$ cat src/rtl/flappy_pkg.sv
// Shared constants and types for the Flappy Bird game stages.
package flappy_pkg;

  localparam int ROWS = 8;
  localparam int COLS = 8;

  typedef enum logic {
    RUN  = 1'b0,
    OVER = 1'b1
  } state_t;

  // Feedback taps for x^8 + x^6 + x^5 + x^4 + 1 (bits 7, 5, 4, 3).
  localparam logic [7:0] LFSR_TAPS = 8'hB8;

endpackage

$ cat src/rtl/gap_lfsr.sv
// 8-bit Fibonacci LFSR choosing the lowest open row of each new pipe.
module gap_lfsr #(
  parameter int         ROWS = 8,
  parameter int         GAP  = 3,
  parameter logic [7:0] SEED = 8'hA5
) (
  input  logic       clk,
  input  logic       reset,
  input  logic       advance,
  output logic [7:0] gap_base
);
  import flappy_pkg::*;

  localparam logic [7:0] SLOTS = 8'(ROWS - GAP + 1);

  logic [7:0] lfsr;
  logic       feedback;

  assign feedback = ^(lfsr & LFSR_TAPS);
  assign gap_base = lfsr % SLOTS;

  always_ff @(posedge clk or posedge reset) begin
    if (reset) begin
      lfsr <= SEED;
    end else if (advance) begin
      lfsr <= {lfsr[6:0], feedback};
    end
  end

endmodule

$ cat src/rtl/pipe_scroller.sv
// Scrolls pipe columns toward the bird, detects collisions and keeps score.
module pipe_scroller #(
  parameter int         ROWS         = flappy_pkg::ROWS,
  parameter int         COLS         = flappy_pkg::COLS,
  parameter int         GAP          = 3,
  parameter int         SPACING      = 4,
  parameter int         SCROLL_TICKS = 4,
  parameter logic [7:0] SEED         = 8'hA5
) (
  input  logic                      clk,
  input  logic                      reset,
  input  logic                      tick,
  input  logic [ROWS-1:0]           bird,
  input  logic                      bird_dead,
  output logic [COLS-1:0][ROWS-1:0] pipes,
  output logic                      Dead,
  output logic [7:0]                score,
  output logic                      passed
);
  import flappy_pkg::*;

  localparam int SW = (SCROLL_TICKS > 1) ? $clog2(SCROLL_TICKS) : 1;
  localparam int PW = (SPACING > 1) ? $clog2(SPACING) : 1;
  localparam logic [SW-1:0] SCROLL_LAST  = SW'(SCROLL_TICKS - 1);
  localparam logic [PW-1:0] SPACING_LAST = PW'(SPACING - 1);

  state_t          state;
  logic [SW-1:0]   scroll_cnt;
  logic [PW-1:0]   spacing_cnt;
  logic [7:0]      gap_base;
  int unsigned     gap_lo;
  logic [ROWS-1:0] new_col;
  logic            hit;
  logic            shift;
  logic            advance;

  assign hit     = |(bird & pipes[0]);
  assign shift   = (state == RUN) && tick && (scroll_cnt == SCROLL_LAST);
  assign advance = shift && (spacing_cnt == '0);
  assign gap_lo  = 32'(gap_base);

  gap_lfsr #(
    .ROWS (ROWS),
    .GAP  (GAP),
    .SEED (SEED)
  ) u_gap_lfsr (
    .clk      (clk),
    .reset    (reset),
    .advance  (advance),
    .gap_base (gap_base)
  );

  always_comb begin
    new_col = '0;
    if (spacing_cnt == '0) begin
      for (int unsigned r = 0; r < ROWS; r++) begin
        new_col[r] = !((r >= gap_lo) && (r < gap_lo + GAP));
      end
    end
  end

  // A collision or bird_dead on a shift edge still lets that shift land;
  // only the point for the column leaving the field is withheld.
  always_ff @(posedge clk or posedge reset) begin
    if (reset) begin
      state       <= RUN;
      scroll_cnt  <= '0;
      spacing_cnt <= '0;
      pipes       <= '0;
      Dead        <= 1'b0;
      score       <= '0;
      passed      <= 1'b0;
    end else begin
      passed <= 1'b0;
      if (state == RUN) begin
        if (tick) begin
          scroll_cnt <= (scroll_cnt == SCROLL_LAST) ? '0 : scroll_cnt + 1'b1;
        end
        if (shift) begin
          for (int unsigned i = 0; i < COLS - 1; i++) begin
            pipes[i] <= pipes[i+1];
          end
          pipes[COLS-1] <= new_col;
          spacing_cnt   <= (spacing_cnt == SPACING_LAST) ? '0 : spacing_cnt + 1'b1;
          if ((pipes[0] != '0) && !hit && !bird_dead) begin
            if (score != 8'hFF) begin
              score <= score + 8'd1;
            end
            passed <= 1'b1;
          end
        end
        if (hit) begin
          Dead <= 1'b1;
        end
        if (hit || bird_dead) begin
          state <= OVER;
        end
      end
    end
  end

endmodule
$ cat config.mk
export PLATFORM = asap7
export DESIGN_NAME = pipe_scroller
export DESIGN_NICKNAME = d
export VERILOG_FILES = /design/src/rtl/flappy_pkg.sv /design/src/rtl/gap_lfsr.sv /design/src/rtl/pipe_scroller.sv
export SDC_FILE = /design/constraint.sdc
export NUM_CORES = 1
export LEC_CHECK = 0
export ABC_AREA = 1
export BUFFER_PORTS_ARGS = -buffer_cell BUFx2_ASAP7_75t_R
export CORE_MARGIN = 2
export CORE_UTILIZATION = 55
export CORNER = BC
export DETAILED_ROUTE_END_ITERATION = 16
export PLACE_DENSITY = 0.89
export REMOVE_ABC_BUFFERS = 1
export SLEW_MARGIN = 25
export SYNTH_ARGS = -nofsm -noshare
export SYNTH_HDL_FRONTEND = slang
export SYNTH_SLANG_ARGS = --single-unit
$ cat constraint.sdc
# times in ps, capacitances in fF
create_clock -name clk -period 734 [get_ports clk]
set_input_delay 36.7 -clock clk [delete_from_list [all_inputs] [get_ports clk]]
set_output_delay 36.7 -clock clk [all_outputs]
set_load 3 [all_outputs]
## Word level (Yosys, flattened, before mapping)

Index checks and enable logic that the tools add are counted.

| storage, ports and cells | value |
|---|---|
| register bits after elaboration | 87 |
| input bits | 12 |
| logic and storage cells | 81 |
| output and inout bits | 74 |

| cells by class | value |
|---|---|
| mux-type cells | 8 |
| order comparisons | 16 |
| div/mod/pow operators | 1 |
| reductions and logical operators | 32 |
| bitwise operators | 2 |
| equal/unequal tests | 3 |
| add/subtract/negate cells | 4 |

Operators with widths:

| cell | count |
|---|---|
| 3-bit by 32-bit < comparator with 1-bit output (first input constant) | 3 |
| 1-bit by 32-bit < comparator with 1-bit output (first input constant) | 2 |
| 2-bit by 32-bit < comparator with 1-bit output (first input constant) | 2 |
| 3-bit by 8-bit >= comparator with 1-bit output (first input constant) | 4 |
| 1-bit by 8-bit >= comparator with 1-bit output (first input constant) | 2 |
| 2-bit by 8-bit >= comparator with 1-bit output (first input constant) | 2 |
| 1-bit logical AND | 13 |
| 1-bit logical NOT | 10 |
| 8-bit by 2-bit adder with 9-bit output (second input constant) | 1 |
| 3-bit by 9-bit < comparator with 1-bit output (first input constant) | 1 |
| 8-bit by 1-bit adder with 8-bit output (second input constant) | 1 |
| 8-bit bitwise AND | 1 |
| 8-bit by 3-bit modulo with 8-bit output (second input constant) | 1 |
| 8-bit 2-to-1 mux | 1 |
| 8-bit inequality test (second input constant) | 1 |
| 8-bit nonzero test | 1 |
| 8-bit OR reduction | 1 |
| 8-bit parity | 1 |
| 2-bit AND reduction | 3 |
| 1-bit 2-to-1 mux | 5 |
| 2-bit by 1-bit adder with 2-bit output (second input constant) | 2 |
| 2-bit == test (second input constant) | 2 |
| 2-bit 2-to-1 mux | 2 |
| 4-bit AND reduction | 1 |
| 3 further kinds | 3 |

## Depth between registers and ports, before layout

Gate-level depths: netlist (run 1).

| logic depth | value |
|---|---|
| depth in word-level cells | 8 |
| mapped depth | 16 |
| mapped depth without buffers | 16 |

## Cells and area by module

From an unflattened synthesis (run 1), not the netlist that was laid out.

| second synthesis, totals | value |
|---|---|
| cells, all modules | 481 |
| area total of the unflattened synthesis | 70.407 µm² |

By module, submodules not included:

| module | area an instance (µm²) | seq. area each (µm²) | instances | cells an instance |
|---|---|---|---|---|
| pipe_scroller | 58.801 | 29.947 | 1 | 394 |
| gap_lfsr | 11.606 | 3.033 | 1 | 87 |

## Worst setup path after synthesis (run 1)

OpenSTA, ideal clock, no wires.

| path | value |
|---|---|
| path type | register to register |
| start | register u_gap_lfsr.lfsr[7] |
| end | register pipes[61] in the netlist's numbering |
| clock period less this slack | 267.6 ps |
| data required time | 719.1 ps |
| arrival | 252.6 ps |
| slack | 466.4 ps |
| setup time | 14.9 ps |
| buffers on the path | 0 |
| cell stages (with the launch flop) | 16 |
| cell sequence | DFFASRHQNx1 INVx4 NOR2x1 NAND2x1 NAND2x1 AOI21x1 NOR2x1 NAND2x2 AOI21x1 INVx1 OAI21x1 AOI21x1 NOR2x1 AOI21x1 NAND2x1 NAND2x1 |

| between the ends | value |
|---|---|
| longest elaborated chain between the ends | 6 |
| elaborated cells on any way between the ends | 7 |
| those cells by class | 1 x add/sub; 1 x div; 2 x order compare; 1 x mux; 2 x reduce/logical |

RTL lines:

| element | line | source |
|---|---|---|
| from (decl) | gap_lfsr.sv:16 | `logic [7:0] lfsr;` |
| from (signal assigned) | gap_lfsr.sv:26 | `lfsr <= {lfsr[6:0], feedback};` |
| 8-bit by 3-bit modulo with 8-bit output (*) | gap_lfsr.sv:20 | `assign gap_base = lfsr % SLOTS;` |
| 8-bit by 2-bit adder with 9-bit output | pipe_scroller.sv:57 | `new_col[r] = !((r >= gap_lo) && (r < gap_lo + GAP));` |
| 3-bit by 32-bit < comparator with 1-bit output | pipe_scroller.sv:57 |  |
| 1-bit logical AND (*) | pipe_scroller.sv:57 |  |
| 1-bit logical NOT (*) | pipe_scroller.sv:57 |  |
| 8-bit 2-to-1 mux (*) | pipe_scroller.sv:55 | `if (spacing_cnt == '0) begin` |
| to (signal, indexed assignment) | pipe_scroller.sv:81 | `pipes[i] <= pipes[i+1];` |
| to (signal, indexed assignment) | pipe_scroller.sv:83 | `pipes[COLS-1] <= new_col;` |
| to (decl) | pipe_scroller.sv:15 | `output logic [COLS-1:0][ROWS-1:0] pipes,` |

Mark *: on every way between the ends. The rest lies on a longest branch, timed or not.
A chain may end at the register's enable or synchronous reset.

## Final worst setup path (run 1)

| path | value |
|---|---|
| start | register u_gap_lfsr.lfsr[5] |
| end | register pipes[61] in the netlist's numbering |

Same word-level chain as after synthesis.

==> results.md, run 1 <==
- Synth unique cells: 28
- Chip Width: 14.7 microns
- Die Y: about 15 microns
- CP Cell Sequence: INVx8 -> NAND3x2 -> OAI21x1 -> AOI21x1 -> NOR2x1 -> NAND2x2 -> AOI21x1 -> INVx1 -> OAI21x1 -> AOI21x1 -> NOR2x1 -> AOI21x1 -> NAND2x1 -> NAND2x1
- Num rows: 39
- Worst-path fanout max: 7
- Post-CTS setup buffer count: 0
- Clock skew: 3.15 ps
- Initial Util: 0.561
- Status: complete, no violations
- Share of cells above drive strength 1: 0.220
- CP required: 769 ps
- CP startpoint kind: flip-flop
- Worst hold start: bird_dead
- Pwr dens: 3490 nW/um^2
- TritonCTS clock tree: done
- First-pass GRT wire length: 1.91 mm
- Final Critical Period: 304 ps
- Max VDD drop: 1.68 mV
- Mapped Avg Cell Area: about 0.14 sq um
- Worst setup startpoint: u_gap_lfsr.lfsr[5]
- FF-to-FF path depth: 14
- H-Tree Level Count: 3
- Vias in the first global route: 3891
- DRT iter0 DRCs: between 100 and 150
- Total CTS buffers: 9
- Setup total negative slack: 0 ps
- Power Total: roughly 0.00027 W
- Tcrit/Tclk final: 0.414
- WL M3: 587 microns
- Worst min path class: in2reg
- Worst-margin pin slew: 175 ps
- Buf/Inv on CP: 2
- Hold buffer count at CTS: 0
- CTS root buffer: BUFx4
- Critical Path Stages: 14
- Final #Nets: roughly 620
- Leak: 46.9 nW
- Slowest stage delay, CP: roughly 78 ps
- Hold path depth: 3
- Grt total ovfl: 0
- Routed Antenna Nets: 0
- Largest net degree at the start of global routing: ~120
- HPWL after DPL: 901 microns
- Num ports: 86
- Synth Register Bits: 87
- Most frequent CP cell: AOI21x1
- Gr usage total: 0.0668
- Vias per cell: 5.92
- Resized Gates After CTS: 0
- Slowest-stage cell, CP: DFFASRHQNx1
- WL final: 1.18 mm
- Final Hold Viols: 0
- Routed wl M4: 145 microns
- Drt drc: 0
- Compound-gate portion of the synthesized area: 0.165
- Clock Latency Late Sink: between 40 and 50 ps
- Max clock buf depth: 2
- Crit path DAT: 339 ps
- Max-cap violation count: 0
- Fill cell count: 555
- # diodes: 0
- Max_slew headroom: 0.453
- Worst R2R Start: u_gap_lfsr.lfsr[5]
- RSZ-0062 raised after global routing: false
- Critical path's top delay family: compound AO/OA/AOI/OAI gates
- DIE AREA: ~220 sq um
- WL/cell: 1.71 microns
- Hold slack: 5.64 ps
- Syn Std Cell Area: 62.9 sq um
- TritonCTS Sinks: 87
- R2r setup slk: about 430 ps
- XOR/XNOR Fraction of Synth Area: 0.0357
- PortBufs: 85
- Reg clk slew, reported paths: 18 ps
- GPL Wtd Cong: 0.521
- Synth Warn #: 1
- Adder-Cell Fraction of Synth Area: 0
- Seq/Total Area, Yosys: 0.525
- FMAX: 3290 MHz
- Drt first pass iters: 4
- Wl on M2: 409 microns
- Largest family of logic cells by synthesized area: simple AND/OR/NAND/NOR gates
- Crit Path Class: reg2reg
- Core area: 112 sq um
- Synth Instances: 441
- Area Overhead vs Synth: 21.2%
- Vias post-DR: just over 4000
- Endpoints failing setup: 0
- Count of pins over their slew limit: 0
- Simple-Gate Fraction of Synth Area: 0.176
- Crit. End Element: flip-flop
==> through the flow <==
stage | area (sq um) | std cells | worst slack (ps) | utilization
after global placement | 73.7 | 673 | 405 | 0.658
after detailed placement | 73.7 | 673 | 397 | 0.658
after floorplan | 65.0 | 509 | 193 | -
after global routing | 76.2 | 692 | 419 | 0.680
final | 76.2 | 692 | 430 | 0.680
after CTS | 75.5 | 689 | 396 | 0.674
==> worst min-delay path, stage by stage <==
cell and delay, ps:
BUFx2 12, OR4x1 12, INVx1 5
==> layout by cell type, fill, tap and decap left out, types with 6 or more instances in the layout <==
cell,synthesis,routed
INVx1,93,92
NOR2x1,75,75
AOI21x1,16,16
AO21x1,71,71
BUFx2,16,88
DFFASRHQNx1,87,87
BUFx4,0,9
XOR2x2,12,12
NAND2x1,18,18
OAI21x1,12,12
INVx2,5,6
TIEHIx1,1,87
==> cells in the mapped netlist <==
| master | count | area [sq um] |
|---|---|---|
| INVx2 | 5 | 0.292 |
| AND3x1 | 5 | 0.437 |
| NAND2x1 | 18 | 1.57 |
| TIEHIx1 | 1 | 0.0437 |
| INVx1 | 93 | 4.07 |
| NAND3x1 | 3 | 0.481 |
| OR4x1 | 2 | 0.204 |
| AO21x1 | 71 | 6.21 |
| INVx8 | 1 | 0.146 |
| AND2x2 | 2 | 0.175 |
| NOR2x2 | 1 | 0.146 |
| NAND3x2 | 1 | 0.292 |
| DFFASRHQNx1 | 87 | 33.0 |
| XNOR2x2 | 2 | 0.321 |
| OAI21x1 | 12 | 1.40 |
| BUFx6f | 1 | 0.146 |
| BUFx12f | 1 | 0.262 |
| NOR3x1 | 2 | 0.321 |
| AOI22x1 | 3 | 0.437 |
| OAI22x1 | 3 | 0.437 |
| INVx4 | 1 | 0.0875 |
| NAND2x2 | 3 | 0.437 |
| XOR2x2 | 12 | 1.92 |
| AND4x1 | 2 | 0.204 |
| NOR2x1 | 75 | 6.56 |
| AOI21x1 | 16 | 1.87 |
| AND5x1 | 2 | 0.233 |
| BUFx2 | 16 | 1.17 |
==> registers in the layout, indices dropped and copies added (netlist names) <==
register         count
Dead                 1
pipes               64
u_gap_lfsr.lfsr      8
state                1
passed               1
spacing_cnt          2
scroll_cnt           2
score                8
==> report_power, final <==
part / internal (W) / switching [W] / leakage, nW
Sequential: 0.000145 / 0 / 11.0
Combinational: 0.00000159 / 0.00000861 / 34.6
Clock: 0.0000526 / 0.0000582 / 1.34
Total: 0.000199 / 0.0000668 / 46.9
==> final timing paths <==
path | endpoint
worst min-delay path | passed
worst max-delay path | pipes[61]
worst min register to register | pipes[63]
worst max register to register | pipes[61]
min in group asynchronous | pipes[40]
max in group asynchronous | u_gap_lfsr.lfsr[5]
==> logic make-up after synthesis <==
group                     after synthesis
and+or+nand+nor                       116
buffers and inverters                 118
other                                   1
DFF                                    87
xor gates and xnor gates               14
AOI/OAI and AO/OA                     105
==> routing by layer <==
layer,global-route usage,part of all wire,vias up
M5,0.0153,0.032,0
M1,-,-,1591
M4,0.0269,0.12,47
M2,0.150,0.35,2198
M7,0,0,-
M3,0.134,0.50,261
M6,0,0,0
==> final cells by class <==
| cell class | instances | area (sq um) | area share |
|---|---|---|---|
| inverters | 100 | 4.61 | 0.0605 |
| multi-input cells | 235 | 23.8 | 0.312 |
| clock inverters | 2 | 0.160 | 0.00210 |
| tie cells | 87 | 3.81 | 0.0499 |
| repair buffers | 89 | 7.00 | 0.0918 |
| well taps | 78 | 2.27 | 0.0299 |
| clock buffers | 14 | 1.59 | 0.0209 |
| flip-flops and latches | 87 | 33.0 | 0.433 |
(Power assumes the default switching activity.)
==> inputs of run 2 (changes only) <==
--- a/config.mk
+++ b/config.mk
@@ -5,7 +5,7 @@
 export SDC_FILE = /design/constraint.sdc
 export NUM_CORES = 1
 export LEC_CHECK = 0
-export ABC_AREA = 1
+export ABC_AREA = 0
 export BUFFER_PORTS_ARGS = -buffer_cell BUFx2_ASAP7_75t_R
 export CORE_MARGIN = 2
 export CORE_UTILIZATION = 55
==> constraint.sdc (replaced) <==
# times in ps, capacitances in fF
create_clock -name clk -period 280 [get_ports clk]
set_input_delay 14 -clock clk [delete_from_list [all_inputs] [get_ports clk]]
set_output_delay 14 -clock clk [all_outputs]
set_load 3 [all_outputs]
==> results.md, run 2 <==
- TritonCTS Sinks: 87 (unchanged)
- Vias post-DR: 4332 (was 4097)
- DRT iter0 DRCs: 110 (was 142)
- Area Overhead vs Synth: 20.7% (was 21.2%)
- Max clock buf depth: 2 (unchanged)
- Most used DFF post-synth: DFFASRHQNx1 (unchanged)
- First-pass GRT wire length: 1.96 mm (was 1.91 mm)
- Max-cap violation count: 0 (unchanged)
- Leading cell type in the layout, fill and taps excluded: BUFx2 (was INVx1)
- Cells after DPL: 665 (was 673)
- Initial Util: 0.566 (was 0.561)
- Total CTS buffers: 9 (unchanged)
- Regs by FF count: pipes: 64 flops, score: 8 flops, u_gap_lfsr.lfsr: 8 flops (unchanged)
- Crit path DAT: 303 ps (was 339 ps)
- WL final: 1.24 mm (was 1.18 mm)
- Final Critical Period: 260 ps (was 304 ps)
- Final std cells w/o fill: 684 (was 692)
- Leading post-synthesis cells by cell area: DFFASRHQNx1, OA21x2, NAND2x1 (was DFFASRHQNx1, NOR2x1, AO21x1)
- FF-to-FF path depth: 7 (was 14)
- Reg clk slew, reported paths: 19 ps (was 18 ps)
- Chip Width: 14.7 microns (about the same)
- Vias in the first global route: 3925 (was 3891)
- Setup WS post-layout: 20.4 ps (was 430 ps)
- Grt total ovfl: 0 (unchanged)
- Slowest-stage cell, CP: DFFASRHQNx1 (unchanged)
- FMAX: 3850 MHz (was 3290 MHz)
- Leak: 42.4 nW (was 46.9 nW)
- H-Tree Level Count: 3 (unchanged)
- Core area: 112 sq um (unchanged)
- Commonest cells after routing, fill and taps aside: BUFx2, DFFASRHQNx1, TIEHIx1 (was INVx1, BUFx2, DFFASRHQNx1, TIEHIx1, NOR2x1)
- Crit Path Class: reg2reg (unchanged)
- Share of cells above drive strength 1: 0.340 (was 0.220)
- Worst-path fanout max: 11 (was 7)
- Synth top area share: 0.520 (was 0.525)
- Crit. End Element: flip-flop (unchanged)
- Synth unique cells: 38 (was 28)
- Clock Latency Late Sink: 47 ps (about the same)
- CTS root buffer: BUFx4 (unchanged)
- Mapped Avg Cell Area: 0.146 sq um (was 0.143 sq um)
- Most frequent cell after synthesis: DFFASRHQNx1 (was INVx1)
- Largest register FFs: 64 (unchanged)
- GPL Wtd Cong: 0.558 (was 0.521)
- Critical Path Stages: 7 (was 14)
- Clock skew: 3.28 ps (was 3.15 ps)
- Tcrit/Tclk final: 0.927 (was 0.414)
- HPWL after DPL: 948 microns (was 901 microns)
- Fill cell count: 558 (was 555)
- Resized Gates After CTS: 0 (unchanged)
- Slowest stage delay, CP: 70 ps (was 78 ps)
- RR Endpoint: pipes[59] (was pipes[61])
- Routed Antenna Nets: 0 (unchanged)
- Placement Setup Slack: 27.8 ps (was 397 ps)
- Num ports: 86 (unchanged)
- Largest net degree at the start of global routing: 73 (was 119)
- Setup total negative slack: 0 ps (unchanged)
- Hold slack: 0.738 ps (was 5.64 ps)
- Gr usage total: 0.0694 (was 0.0668)
- Largest area contributor in the netlist: DFFASRHQNx1 (unchanged)
- Synth Instances: 434 (was 441)
- RSZ-0062 raised after global routing: false (unchanged)
- R2r setup slk: 20 ps (was 430 ps)
- Commonest cells in the netlist: DFFASRHQNx1, INVx1, NAND2x1, OA21x2 (was INVx1, DFFASRHQNx1, NOR2x1, AO21x1, NAND2x1)
- Async set or reset register ratio after synthesis: 1.00 (unchanged)
- Worst R2R Start: u_gap_lfsr.lfsr[2] (was u_gap_lfsr.lfsr[5])
- Status: complete, no violations (unchanged)
- Synth Warn #: 1 (unchanged)
- Final #Nets: 614 (was 621)
- # diodes: 0 (unchanged)
- PortBufs: 85 (unchanged)
- WL/cell: 1.81 microns (was 1.71 microns)
- Most frequent CP cell: OR3x1 (was AOI21x1)
- Final Hold Viols: 0 (unchanged)
- CP Cell Sequence: INVx1 -> OR3x1 -> AO21x1 -> AOI21x1 -> OR3x1 -> AO32x1 -> OR4x1 (was INVx8 -> NAND3x2 -> OAI21x1 -> AOI21x1 -> NOR2x1 -> NAND2x2 -> AOI21x1 -> INVx1 -> OAI21x1 -> AOI21x1 -> NOR2x1 -> AOI21x1 -> NAND2x1 -> NAND2x1)
- Critical path's top delay family: simple AND/OR/NAND/NOR gates (was compound AO/OA/AOI/OAI gates)
- Buf/Inv on CP: 1 (was 2)
- Synth Register Bits: 87 (unchanged)
- Max_slew headroom: 0.437 (was 0.453)
- DIE AREA: 217 sq um (was 216 sq um)
- Count of pins over their slew limit: 0 (unchanged)
- Endpoints failing setup: 0 (unchanged)
- Num rows: 39 (unchanged)
- Max VDD drop: 5.72 mV (was 1.68 mV)
- Die Y: 14.7 microns (about the same)
- Worst min path class: in2async (was in2reg)
- Largest Register: pipes (unchanged)
- Drt drc: 0 (unchanged)
- TritonCTS clock tree: done (unchanged)
- Pwr dens: 9760 nW/um^2 (was 3490 nW/um^2)
- CP startpoint kind: flip-flop (unchanged)
- Syn Std Cell Area: 63.4 sq um (was 62.9 sq um)
- Worst-margin pin slew: 180 ps (was 175 ps)
- CP required: 323 ps (was 769 ps)
- Drt first pass iters: 4 (unchanged)
- Seq/Total Area, Yosys: 0.520 (was 0.525)
- Vias per cell: 6.33 (was 5.92)
[run 2: power breakdown]
| part | switching, W | internal [W] | total [W] | leakage (nW) |
|---|---|---|---|---|
| combinational | 0.0000564 | 0.0000370 | 0.0000934 | 31.6 |
| sequential | 0.0000123 | 0.000307 | 0.000319 | 9.08 |
| clock | 0.000152 | 0.000182 | 0.000334 | 1.72 |
[run 2: worst max-delay path by stage]
stage / startpoint / end / slack (ps)
3_3_place_gp: u_gap_lfsr.lfsr[2] / pipes[59] / 36
3_5_place_dp: u_gap_lfsr.lfsr[2] / pipes[59] / 28
5_1_grt: u_gap_lfsr.lfsr[2] / pipes[59] / 17
2_1_floorplan: scroll_cnt[0] / pipes[58] / -229
6_report: u_gap_lfsr.lfsr[2] / pipes[59] / 20
4_1_cts: u_gap_lfsr.lfsr[2] / pipes[59] / 25
[run 2: kinds of logic after synthesis]
family,synth area share
and+or+nand+nor,0.178
buffers and inverters,0.0945
DFF,0.520
other,0.000690
AOI/OAI and AO/OA,0.171
xor gates and xnor gates,0.0359
[run 2: cell type report]
type | instances | area, sq um | area share
well taps | 78 | 2.27 | 0.0297
clock inverters | 1 | 0.0729 | 0.000953
multi-input cells | 236 | 24.4 | 0.319
flip-flops and latches | 87 | 33.0 | 0.431
tie cells | 87 | 3.81 | 0.0497
repair buffers | 95 | 7.13 | 0.0932
clock buffers | 14 | 1.97 | 0.0257
inverters | 86 | 3.91 | 0.0511
[run 2: through the flow]
step | cell area (sq um) | util | total power (W)
2_1_floorplan | 65.0 | - | 0.000391
3_3_place_gp | 74.2 | 0.662 | 0.000418
3_5_place_dp | 74.2 | 0.662 | 0.000420
4_1_cts | 76.5 | 0.683 | 0.000750
5_1_grt | 76.5 | 0.683 | 0.000769
6_report | 76.5 | 0.683 | 0.000746
[run 2: metal layers]
| metal | vias to the layer above | GRT usage | share of wire | wire length, microns |
|---|---|---|---|---|
| M1 | 1622 | - | - | - |
| M2 | 2371 | 0.152 | 0.33 | 407 |
| M3 | 286 | 0.143 | 0.51 | 635 |
| M4 | 53 | 0.0262 | 0.12 | 151 |
| M5 | 0 | 0.0178 | 0.034 | 42 |
| M6 | 0 | 0 | 0 | 0 |
| M7 | - | 0 | 0 | 0 |
[run 2: worst reg2reg max path, stage delays in order, from the launching register on]
cell and delay [ps]:
DFFASRHQNx1 70, INVx1 37, OR3x1 20, AO21x1 17, AOI21x1 10, OR3x1 42
AO32x1 33, OR4x1 27
[run 2: what timing repair did]
action | in CTS | in global routing
setup buffers | 0 | 0
hold endpoints to repair | 31 | 0
endpoints found under the setup margin | 0 | 0
hold buffers | 4 | 0
